<file path="config.mk">
export PLATFORM = ihp-sg13g2
export DESIGN_NAME = vc_test_sink_arb
export DESIGN_NICKNAME = d
export VERILOG_FILES = /design/src/rtl/vc_test_sink_arb.sv
export SDC_FILE = /design/constraint.sdc
export NUM_CORES = 1
export LEC_CHECK = 0
export ABC_AREA = 1
export BUFFER_PORTS_ARGS = -buffer_cell sg13g2_buf_4
export CORE_ASPECT_RATIO = 1.2
export CORE_MARGIN = 22
export CORE_UTILIZATION = 46
export DETAILED_ROUTE_END_ITERATION = 10
export PLACE_DENSITY_LB_ADDON = 0.05
export SYNTH_ARGS = -nofsm -noshare
export SYNTH_HDL_FRONTEND = slang
export SYNTH_SLANG_ARGS = --single-unit
</file>
<file path="constraint.sdc">
create_clock -name clk -period 3.4 [get_ports clk]
set_input_delay 0.34 -clock clk [delete_from_list [all_inputs] [get_ports clk]]
set_output_delay 0.34 -clock clk [all_outputs]
set_load 0.005 [all_outputs]
</file>
<file path="src/rtl/vc_test_sink_arb.sv">
// Round-robin val/rdy arbiter sharing one test sink among p_num_reqs requesters.
// Optional stall-timeout flag enabled by defining VC_TEST_SINK_ARB_TIMEOUT_EN.
`timescale 1ns/1ps
module vc_test_sink_arb #(
  parameter int unsigned p_msg_nbits   = 32,
  parameter int unsigned p_num_reqs    = 4,
  parameter int unsigned p_count_nbits = 16,
  parameter int unsigned p_timeout     = 1024
) (
  input  logic                                       clk,
  input  logic                                       reset,
  input  logic [p_num_reqs-1:0]                      in_val,
  output logic [p_num_reqs-1:0]                      in_rdy,
  input  logic [p_num_reqs*p_msg_nbits-1:0]          in_msg,
  output logic                                       out_val,
  input  logic                                       out_rdy,
  output logic [$clog2(p_num_reqs)+p_msg_nbits-1:0]  out_msg,
  input  logic                                       sink_done,
  output logic [p_num_reqs*p_count_nbits-1:0]        counts,
  output logic                                       done,
  output logic                                       timeout
);

  localparam int unsigned IdW = $clog2(p_num_reqs);

  typedef enum logic {StUnlocked, StLocked} state_e;

  state_e                                   state_q, state_d;
  logic [IdW-1:0]                           lock_id_q, lock_id_d;
  logic [IdW-1:0]                           prio_q, prio_d;
  logic [p_num_reqs-1:0][p_count_nbits-1:0] counts_q, counts_d;
  logic                                     reset_reg_q;

  logic [IdW-1:0] rr_grant, rr_idx, grant;
  logic           rr_found, active, xfer;

  // State register
  always_ff @(posedge clk) begin
    reset_reg_q <= reset;
    if (reset) begin
      state_q   <= StUnlocked;
      lock_id_q <= '0;
      prio_q    <= '0;
      counts_q  <= '0;
    end else begin
      state_q   <= state_d;
      lock_id_q <= lock_id_d;
      prio_q    <= prio_d;
      counts_q  <= counts_d;
    end
  end

  // Round-robin search starting at the priority pointer
  always_comb begin
    rr_grant = prio_q;
    rr_found = 1'b0;
    rr_idx   = '0;
    for (int unsigned k = 0; k < p_num_reqs; k++) begin
      rr_idx = prio_q + IdW'(k);
      if (!rr_found && in_val[rr_idx]) begin
        rr_found = 1'b1;
        rr_grant = rr_idx;
      end
    end
  end

  // Outputs
  always_comb begin
    grant   = (state_q == StLocked) ? lock_id_q : rr_grant;
    active  = !reset && !reset_reg_q;
    out_val = active && ((state_q == StLocked) ? in_val[lock_id_q] : (|in_val));
    xfer    = out_val && out_rdy;
    in_rdy  = '0;
    if (xfer) in_rdy[grant] = 1'b1;
    out_msg = {grant, in_msg[32'(grant)*p_msg_nbits +: p_msg_nbits]};
    done    = active && sink_done && !(|in_val) && (state_q == StUnlocked);
    counts  = counts_q;
  end

  // Next state: hold the grant once the sink has seen val without rdy
  always_comb begin
    state_d   = state_q;
    lock_id_d = lock_id_q;
    case (state_q)
      StUnlocked: begin
        if (out_val && !out_rdy) begin
          state_d   = StLocked;
          lock_id_d = grant;
        end
      end
      StLocked: begin
        if (xfer) state_d = StUnlocked;
      end
      default: state_d = StUnlocked;
    endcase
  end

  always_comb begin
    prio_d   = prio_q;
    counts_d = counts_q;
    if (xfer) begin
      prio_d          = grant + IdW'(1);
      counts_d[grant] = counts_q[grant] + p_count_nbits'(1);
    end
  end

`ifdef VC_TEST_SINK_ARB_TIMEOUT_EN
  localparam int unsigned StallW = $clog2(p_timeout) + 1;

  logic [StallW-1:0] stall_q, stall_d;
  logic              timeout_q, timeout_d;

  // Counter saturates at p_timeout so a long stall never wraps back below it
  always_comb begin
    stall_d = stall_q;
    if (xfer) begin
      stall_d = '0;
    end else if (out_val && !out_rdy && (stall_q != StallW'(p_timeout))) begin
      stall_d = stall_q + StallW'(1);
    end
    timeout_d = timeout_q || (stall_d == StallW'(p_timeout));
  end

  always_ff @(posedge clk) begin
    if (reset) begin
      stall_q   <= '0;
      timeout_q <= 1'b0;
    end else begin
      stall_q   <= stall_d;
      timeout_q <= timeout_d;
    end
  end

  assign timeout = timeout_q;

`ifndef SYNTHESIS
  always_ff @(posedge clk) begin
    if (!reset && !timeout_q && timeout_d) begin
      $display("%m: sink stall timeout, grant id %0d", grant);
    end
  end
`endif
`else
  assign timeout = 1'b0;
`endif

`ifndef SYNTHESIS
  always_ff @(posedge clk) begin
    if (!reset) begin
      assert (!$isunknown({in_val, out_rdy, sink_done}))
        else $display("%m: X on in_val/out_rdy/sink_done");
      assert (!((state_q == StLocked) && !in_val[lock_id_q]))
        else $display("%m: requester %0d dropped in_val while locked", lock_id_q);
    end
  end
`endif

endmodule

</file>
# [After elaboration in Yosys (flattened, before gate mapping)]
# Index checks and enable logic that the tools add are counted.
[word_totals] ff_bits=70 inputBits=136 output_inout_bits=105 word_cells=71
[op_classes] n_addsub=5 magnitude_cmp=7 n_shift=1 n_mux=29 bitwise_logic=1 n_reduce_logical=20
[ops] operator="variable part select 128 x 8 -> 32 bit" n=1
[ops] operator="bitwise mux 64 bit" n=1
[ops] operator="binary-select mux 16 bit (select 2 bit)" n=1
[ops] operator="demux 16 bit (select 2 bit)" n=1
[ops] operator="two-way mux 16 bit" n=2
[ops] operator="< comparator 2 x 3 -> 1 bit (second input constant)" n=6
[ops] operator="adder 16 x 1 -> 16 bit (second input constant)" n=1
[ops] operator="two-way mux 1 bit" n=12
[ops] operator="logical AND 1 bit" n=11
[ops] operator="binary-select mux 1 bit (select 2 bit)" n=5
[ops] operator="two-way mux 2 bit" n=4
[ops] operator="logical NOT 1 bit" n=7
[ops] operator="adder 2 x 1 -> 2 bit (second input constant)" n=2
[ops] operator="adder 2 bit (second input constant)" n=2
[ops] operator="two-way mux 4 bit" n=1
[ops] operator="OR reduction 4 bit" n=1
[ops] operator="demux 1 bit (select 2 bit)" n=1
[ops] operator=">= comparator 2 x 1 -> 1 bit (second input constant)" n=1
[ops] operator="one-hot mux 1 bit (2 select lines)" n=1
[ops] operator="AND reduction 2 bit" n=1
[ops] operator="NOT 1 bit" n=1

# [Logic depth before layout (Yosys ltp)]
# Gate-level depths: netlist (run 1).
[depth] ltp_word=18 ltp_mapped=28 mapped_depth_nobuf=26

# [Worst setup path before layout (run 1)]
# OpenSTA, ideal clock, no wires.
[synth_path] path_type="input -> register" start="input in_val[3]" end="register counts_q (netlist bit counts[14])" setup_time_ns=0.129 arrival_time_ns=2.328 required_time_ns=3.271 path_slack_ns=0.943 cell_stages=24 path_buffers=1 path_cell_list="nand2_1 > nand2_2 > nand2_1 > nand2_2 > nor2_1 > nand2_2 > nand2_2 > xnor2_1 > nand2_1 > nand2_2 > nor2_2 > buf_8 > nand2_2 > nand2_2 > nor2_2 > nor2_2 > nand4_1 > nor2_2 > nand3_1 > nor3_2 > nand3_1 > nor3_2 > xnor2_1 > a21oi_1"
[synth_between] elab_chain_len=18 elab_cells_between_ends=36 classes_between="1 x add/sub; 2 x order compare; 23 x mux; 10 x reduce/logical"
[synth_lines] element="from (decl)" line_no="12" source="input logic [p_num_reqs-1:0] in_val,"
[synth_lines] element="binary-select mux 1 bit (select 2 bit)" line_no="60" source="if (!rr_found && in_val[rr_idx]) begin"
[synth_lines] element="two-way mux 1 bit (not written as such)" line_no="60"
[synth_lines] element="two-way mux 1 bit" line_no="60"
[synth_lines] element="logical NOT 1 bit" line_no="60"
[synth_lines] element="logical AND 1 bit" line_no="60"
[synth_lines] element="two-way mux 1 bit" line_no="60"
[synth_lines] element="logical NOT 1 bit" line_no="60"
[synth_lines] element="logical AND 1 bit" line_no="60"
[synth_lines] element="two-way mux 1 bit" line_no="60"
[synth_lines] element="logical NOT 1 bit" line_no="60"
[synth_lines] element="logical AND 1 bit" line_no="60"
[synth_lines] element="two-way mux 2 bit *" line_no="60"
[synth_lines] element="two-way mux 2 bit *" line_no="69" source="grant = (state_q == StLocked) ? lock_id_q : rr_grant;"
[synth_lines] element="via out_msg[32]" line_no="17" source="output logic [$clog2(p_num_reqs)+p_msg_nbits-1:0] out_msg,"
[synth_lines] element="branches (longest 4 deep; another with adder 16 x 1 -> 16 bit)"
[synth_lines] element="bitwise mux 64 bit *" line_no="103" source="counts_d[grant] = counts_q[grant] + p_count_nbits'(1);"
[synth_lines] element="to (signal assigned)" line_no="49" source="counts_q <= counts_d;"
[synth_lines] element="to (decl)" line_no="31" source="logic [p_num_reqs-1:0][p_count_nbits-1:0] counts_q, counts_d;"
# Mark *: on every way through the listed nets, which the timed path passes. The select of a mux whose other input is x is not followed.
# A chain may end at the register's enable or synchronous reset.

# [Worst setup path in the final report (run 1)]
[layout_path] start="register prio_q[0]" end="register counts_q (netlist bit counts[62])"
[layout_between] elab_chain_len=18 elab_cells_between_ends=33 classes_between="4 x add/sub; 2 x order compare; 20 x mux; 7 x reduce/logical"
[layout_lines] element="from (decl)" line_no="30" source="logic [IdW-1:0] prio_q, prio_d;"
[layout_lines] element="from (signal assigned)" line_no="48" source="prio_q <= prio_d;"
[layout_lines] element="branches (longest 11 deep; another with adder 2 x 1 -> 2 bit)"
[layout_lines] element="two-way mux 2 bit *" line_no="60"
[layout_lines] element="two-way mux 2 bit *" line_no="69"
[layout_lines] element="branches (longest 4 deep; another with adder 16 x 1 -> 16 bit)"
[layout_lines] element="bitwise mux 64 bit *" line_no="103"
# Every way passes the cells marked *. The select of a mux whose other input is x is not followed.

==> metrics.txt, run 1 <==
post-synthesis cell count 554; Buffers on Ports 239; CP Cell Sequence buf_2, xor2_1, nand2_2, nand2_2, nand3_1, nand3_1, nand3_1, nand2_2, nand2_2, buf_1, nor2_2, nand2_2, nand2_2, nor2_2, nor2_2, nand4_1, buf_4, nor2_2, nand3_1, nor3_2, nand3_1, nor3_2, xnor2_1, a21oi_1; total power 3.401 mW; max-cap violations 0; final hold slack 0.1486 ns; WHS Path Cells 1; period utilization 92.56%; DR vias 5247; clk root buf buf_8; Layout Cells excl Fill 905; RSZ-0062 raised after global routing no; Max FO, Critical Path 7; final hold vios 0; Worst Path Arrival 3.30 ns; cts hold-fix bufs 0; violated checks fanout limit; CTS Buffer Depth 2; fin crit period 3.147 ns; post-route cell area 12700 sq um; fin worst setup slack 0.2531 ns; diode count 0; number of max-fanout violations in the final report 1; CTS buffer count 17; FF+latch count, synth 70; post-layout util 75.97%; R2R setup slack 0.25 ns; Slew headroom 80.61%; Setup TNS 0 ns; Critical Path Start Type flip-flop; first-pass GRT wire length 39680 microns; Primary FF master, synth dfrbpq_1; pre-CTS setup slack 0.1296 ns; worst slew pin tran 0.4862 ns; Reg2Reg Depth 24; cell total after placement 875; Netlist Area Pre-Place 7898 sq um; Die H 187.5 microns; Syn. warnings 1; Avg Inst Size Synth 14.26 sq um; clock-pin slew on the worst setup and hold paths 0.03 ns; Area Overhead vs Synth 60.79%; Leak 363.9 nW; vias in the first global route 5094; placed inst area 11860 sq um; Via-to-Cell Ratio 5.798; Hold EP reset_reg_q$_DFF_P_; # Taps 0; outcome finished with violations; First DRT Iteration DRCs 403; share of cells above drive strength 1 32.49%; wire length on Metal2 13740 microns; cell internal pwr 2.452 mW; RePlAce Congestion 0.6719; Area contributors post-synth dfrbpq_1 43%, a22oi_1 11%, a21oi_1 9.0%; slowest CP cell dfrbpq_1; most frequent cell after synthesis nand2_1; Routed Antenna Nets 0; total track usage 11.57%; Worst R2R Start prio_q[0]$_SDFFE_PP0P_; Synth area leader dfrbpq_1; Worst Path Class, Setup reg2reg; Crit path max-delay family simple AND/OR/NAND/NOR gates; part of the power in registers 35.9%; FILL cells 745; Clk pwr share 29.4%; Routed WL per cell 30.03 microns; Seq/Total Area, Yosys 43.43%; num rows 37; Initial Utilization 47.25%; area of the multi-input gates 3877 sq um; switch share 27.89%; RR Endpoint counts[62]$_SDFFE_PP0P_; drt pass-1 iters 5; Synth cell types 29; largest net degree at the start of global routing 17; post-synth top area share 43.43%; Hold Path Class in2reg; Post-Route WL 27180 microns; worst path bufs/invs 3; CTS sink cnt 70; sequential cell area 3429 sq um; initial antenna violation count 0; worst vdd ir 5.427 mV; Crit. End Element flip-flop; Most common cell on crit path nand2_2; Core Footprint 16720 sq um; hold_sp reset; dpl hpwl 23390 microns; die area 30680 sq um; Commonest cells post-synth 85 x nand2_1, 78 x a21oi_1, 78 x a22oi_1; Max Fclk 317.8 MHz; Crit path largest cell delay 0.25 ns; Die X 163.6 microns; CTS tree built; Gate power share 34.7%; H-tree Lvls 4; skew final 0.003079 ns; Power Dens Cells 267.8 nW/um^2; final-report setup violation count 0; Max Slew Vio Count 0; DR WL Metal3 12550 microns; Residual DRC 0; switching power 0.9484 mW; I/O Pins 241; NumNets Final 1033; Clock Latency Late Sink 0.29 ns; total gr overflow 0; Metal4 WL 865 microns; critical path required time 3.56 ns
[worst max path at each step]
stage / start / to / slack [ns] / cells past startpoint
2_1_floorplan: in_val[3] / counts[14]$_SDFFE_PP0P_ / 0.94 / 24
3_3_place_gp: prio_q[0]$_SDFFE_PP0P_ / counts[30]$_SDFFE_PP0P_ / 0.44 / 23
3_5_place_dp: prio_q[0]$_SDFFE_PP0P_ / counts[30]$_SDFFE_PP0P_ / 0.13 / 23
4_1_cts: prio_q[0]$_SDFFE_PP0P_ / counts[62]$_SDFFE_PP0P_ / 0.11 / 23
5_1_grt: prio_q[0]$_SDFFE_PP0P_ / counts[30]$_SDFFE_PP0P_ / 0.008 / 24
6_report: prio_q[0]$_SDFFE_PP0P_ / counts[62]$_SDFFE_PP0P_ / 0.25 / 24
[routing by layer]
layer	vias up	GRT usage, %	part of all wire, %
Metal5	-	0	0.10
Metal4	4	0.1594	3.2
Metal3	142	18.28	46
Metal2	2443	28.92	51
Metal1	2658	-	-
[sequential cells by signal, summed over array words and instances (netlist names)]
name	flops
prio_q	2
counts	64
lock_id_q	2
reset_reg_q	1
state_q	1
[power by group through the flow]
stage	clock, mW	sequential (mW)	combinational, mW
6_report	0.999	1.22	1.18
5_1_grt	1.04	1.23	1.28
4_1_cts	1.01	1.22	1.17
3_5_place_dp	0	1.23	1.16
3_3_place_gp	0	1.23	1.14
2_1_floorplan	0	1.22	0.535
[layout by cell type, fill, tap and decap left out, drive strengths merged, types with 5 or more instances in the layout]
cell type	n
a21oi	79
a22oi	78
buf	315
dfrbpq	70
inv	37
nand2	104
nand3	20
nor2	19
nor2b	5
nor3	9
o21ai	73
tiehi	70
xnor2	12
[cell type report]
cell class	count	area share (%)
Timing Repair Buffer	298	30.79
Multi-Input combinational cell	412	30.53
Sequential cell	70	27.00
Clock buffer	17	5.901
Tie cell	71	4.058
Inverter	27	1.286
Clock inverter	10	0.4286
[cells by family after synthesis]
logic type / after synthesis / synth area share, %
compound gates: 230 / 28.25
buf+inv: 70 / 7.308
other cells: 2 / 0.1838
xor+xnor: 13 / 2.390
flops: 70 / 43.43
simple gates: 169 / 18.43
[worst register-to-register path, stage delays in order, from the launching register on]
cell and delay [ns]:
dfrbpq_1 0.25, buf_2 0.16, xor2_1 0.18, nand2_2 0.09, nand2_2 0.06, nand3_1 0.10
nand3_1 0.07, nand3_1 0.15, nand2_2 0.06, nand2_2 0.10, buf_1 0.17, nor2_2 0.16
nand2_2 0.07, nand2_2 0.04, nor2_2 0.05, nor2_2 0.08, nand4_1 0.14, buf_4 0.13
nor2_2 0.07, nand3_1 0.17, nor3_2 0.10, nand3_1 0.18, nor3_2 0.14, xnor2_1 0.19
a21oi_1 0.11
[what timing repair did]
| action | 4_1_cts | 5_1_grt |
|---|---|---|
| resized for setup | 0 | 3 |
| setup endpoints to repair | 0 | 45 |
| setup buffers | 0 | 3 |
| hold endpoints to repair | 0 | 0 |
Power figures use the tool's default switching activity.
==> inputs of run 2 (changes only) <==
- CAP_MARGIN: not set -> 15
- CORE_ASPECT_RATIO: 1.2 -> 0.7
- SLEW_MARGIN: not set -> 20
==> metrics.txt, run 2 (synthesized netlist as in run 1, its figures left out) <==
outcome finished with violations; violated checks fanout limit; total power 3.423 mW (+0.65%); Hold Path Class in2reg; max-cap violations 0 (unchanged); RR Endpoint counts[47]$_SDFFE_PP0P_; Slew headroom 84.97% (+4.4 points); First DRT Iteration DRCs 455 (+13%); worst slew pin tran 0.3768 ns (-0.1094 ns); Via-to-Cell Ratio 6.010 (+3.7%); Power Dens Cells 269.3 nW/um^2 (+0.55%); worst vdd ir 4.166 mV (-23%); Worst Path Class, Setup reg2reg; Critical Path Start Type flip-flop; CTS sink cnt 70 (unchanged); Max Fclk 315.3 MHz (-0.77%); DR WL Metal3 11940 microns (-4.8%); CTS buffer count 17 (unchanged); initial antenna violation count 0 (unchanged); Metal4 WL 1150 microns (+33%); Routed Antenna Nets 0 (unchanged); post-layout util 76.75% (+0.78 points); cell total after placement 878 (+0.34%); CP Cell Sequence buf_2, xor2_1, nand2_2, nand2_2, nand3_1, nand3_1, nand3_1, nand2_2, nand2_2, buf_1, nor2_2, buf_2, a21oi_1, nand2_2, nand4_1, buf_1, nor2_2, nand3_1, nor3_2, nand3_1, nor3_2, nand3_1, nand2_1, a21oi_1; CTS Buffer Depth 2 (unchanged); die area 30820 sq um (+0.44%); total track usage 12.03% (+0.46 points); Largest register FFs 64 (unchanged); Reg2Reg Depth 24 (unchanged); diode count 0 (unchanged); RePlAce Congestion 0.6044 (-10%); final-report setup violation count 0 (unchanged); critical path required time 3.56 ns (about the same); Crit. End Element flip-flop; Crit path depth 24 (unchanged); Post-Route WL 27810 microns (+2.3%); final hold vios 0 (unchanged); Layout Cells excl Fill 908 (+0.33%); commonest non-fill, non-tap cells in the layout 239 x buf_4, 85 x nand2_1, 78 x a21oi_1, 78 x a22oi_1, 73 x o21ai_1; first-pass GRT wire length 41530 microns (+4.7%); Residual DRC 0 (unchanged); slowest CP cell xor2_1; CTS tree built; share of cells above drive strength 1 32.16% (-0.33 points); Die X 200.6 microns (+23%); dpl hpwl 23640 microns (+1.1%); pre-CTS setup slack 0.1590 ns (+0.02935 ns); Worst R2R Start prio_q[0]$_SDFFE_PP0P_; commonest non-fill, non-tap cell in the layout buf_4; Die H 153.6 microns (-18%); Initial Utilization 47.69% (+0.44 points); Clock Latency Late Sink 0.29 ns (about the same); Area Overhead vs Synth 60.95%; H-tree Lvls 4 (unchanged); Routed WL per cell 30.63 microns (+2.0%); Buffers on Ports 239 (unchanged); Max FO, Critical Path 8 (+1); I/O Pins 241 (unchanged); Crit path largest cell delay 0.20 ns (-0.05 ns); wire length on Metal2 14670 microns (+6.7%); Worst Path Arrival 3.34 ns (+0.04 ns); Most common cell on crit path nand3_1; vias in the first global route 5401 (+6.0%); CP endpoint counts[47]$_SDFFE_PP0P_; Setup TNS 0 ns (unchanged); cts hold-fix bufs 0 (unchanged); Crit path max-delay family simple AND/OR/NAND/NOR gates; num rows 28 (-24%); DR vias 5457 (+4.0%); skew final 0.003950 ns (+0.0008706 ns); clock-pin slew on the worst setup and hold paths 0.03 ns (about the same); # Taps 0 (unchanged); R2R setup slack 0.23 ns (-0.02 ns); Leak 363.2 nW (-0.20%); worst path bufs/invs 4 (+1); NumNets Final 1036 (+0.29%); drt pass-1 iters 4 (-1); fin worst setup slack 0.2287 ns (-0.02433 ns); Core Footprint 16560 sq um (-0.92%); number of max-fanout violations in the final report 1 (unchanged); period utilization 93.27% (+0.72 points); Critical Path Start prio_q[0]$_SDFFE_PP0P_; total gr overflow 0 (unchanged); clk root buf buf_8; largest net degree at the start of global routing 17 (unchanged); Max Slew Vio Count 0 (unchanged); fin crit period 3.171 ns (+0.02433 ns)
## run 2: changes by cell type in the layout (fill, tap and decap cells not counted)
cell   previous run  this run
buf_4           240       239
buf_1            55        59
inv_1            34        35
inv_2             2         1
## run 2: where the power goes
group          internal, mW  switching [mW]  total [mW]
Clock                 0.712           0.296        1.01
Combinational         0.550           0.643        1.19
Sequential             1.19          0.0337        1.22
Total                  2.45           0.973        3.42
## run 2: cell type report
cell class                      count  area [sq um]
Sequential cell                    70          3429
Tie cell                           71         515.3
Timing Repair Buffer              301          3925
Multi-Input combinational cell    412          3877
Clock buffer                       17         749.3
Inverter                           27         161.5
Fill cell                         715          3850
Clock inverter                     10         54.43
## run 2: worst min-delay path by stage
stage | start | endpoint | slack [ns] | cells after the start
after detailed placement | counts[38]$_SDFFE_PP0P_ | counts[38]$_SDFFE_PP0P_ | 0.34 | 2
after CTS | reset | reset_reg_q$_DFF_P_ | 0.14 | 1
after floorplan | counts[20]$_SDFFE_PP0P_ | counts[20]$_SDFFE_PP0P_ | 0.33 | 2
after global placement | counts[35]$_SDFFE_PP0P_ | counts[35]$_SDFFE_PP0P_ | 0.34 | 2
final | reset | reset_reg_q$_DFF_P_ | 0.15 | 1
after global routing | reset | reset_reg_q$_DFF_P_ | 0.12 | 1
## run 2: routing by layer
metal	share of wire, %	track usage [%]	vias to the layer above
Metal1	-	-	2656
Metal2	53	31.11	2577
Metal3	43	18.33	222
Metal4	4.1	0.04325	2
Metal5	0.18	0	-
## run 2: per-stage QoR
step / hold slack (ns) / area, sq um
final: 0.1459 / 12710
after global routing: 0.1247 / 12710
after CTS: 0.1369 / 12680
after detailed placement: 0.3447 / 11880
after global placement: 0.3419 / 11880
after floorplan: 0.3250 / 8399
## run 2: repair_timing
item,CTS,global route
setup buffers,0,3
endpoints found under the hold margin,0,0
endpoints found under the setup margin,0,39
resized for setup,0,2
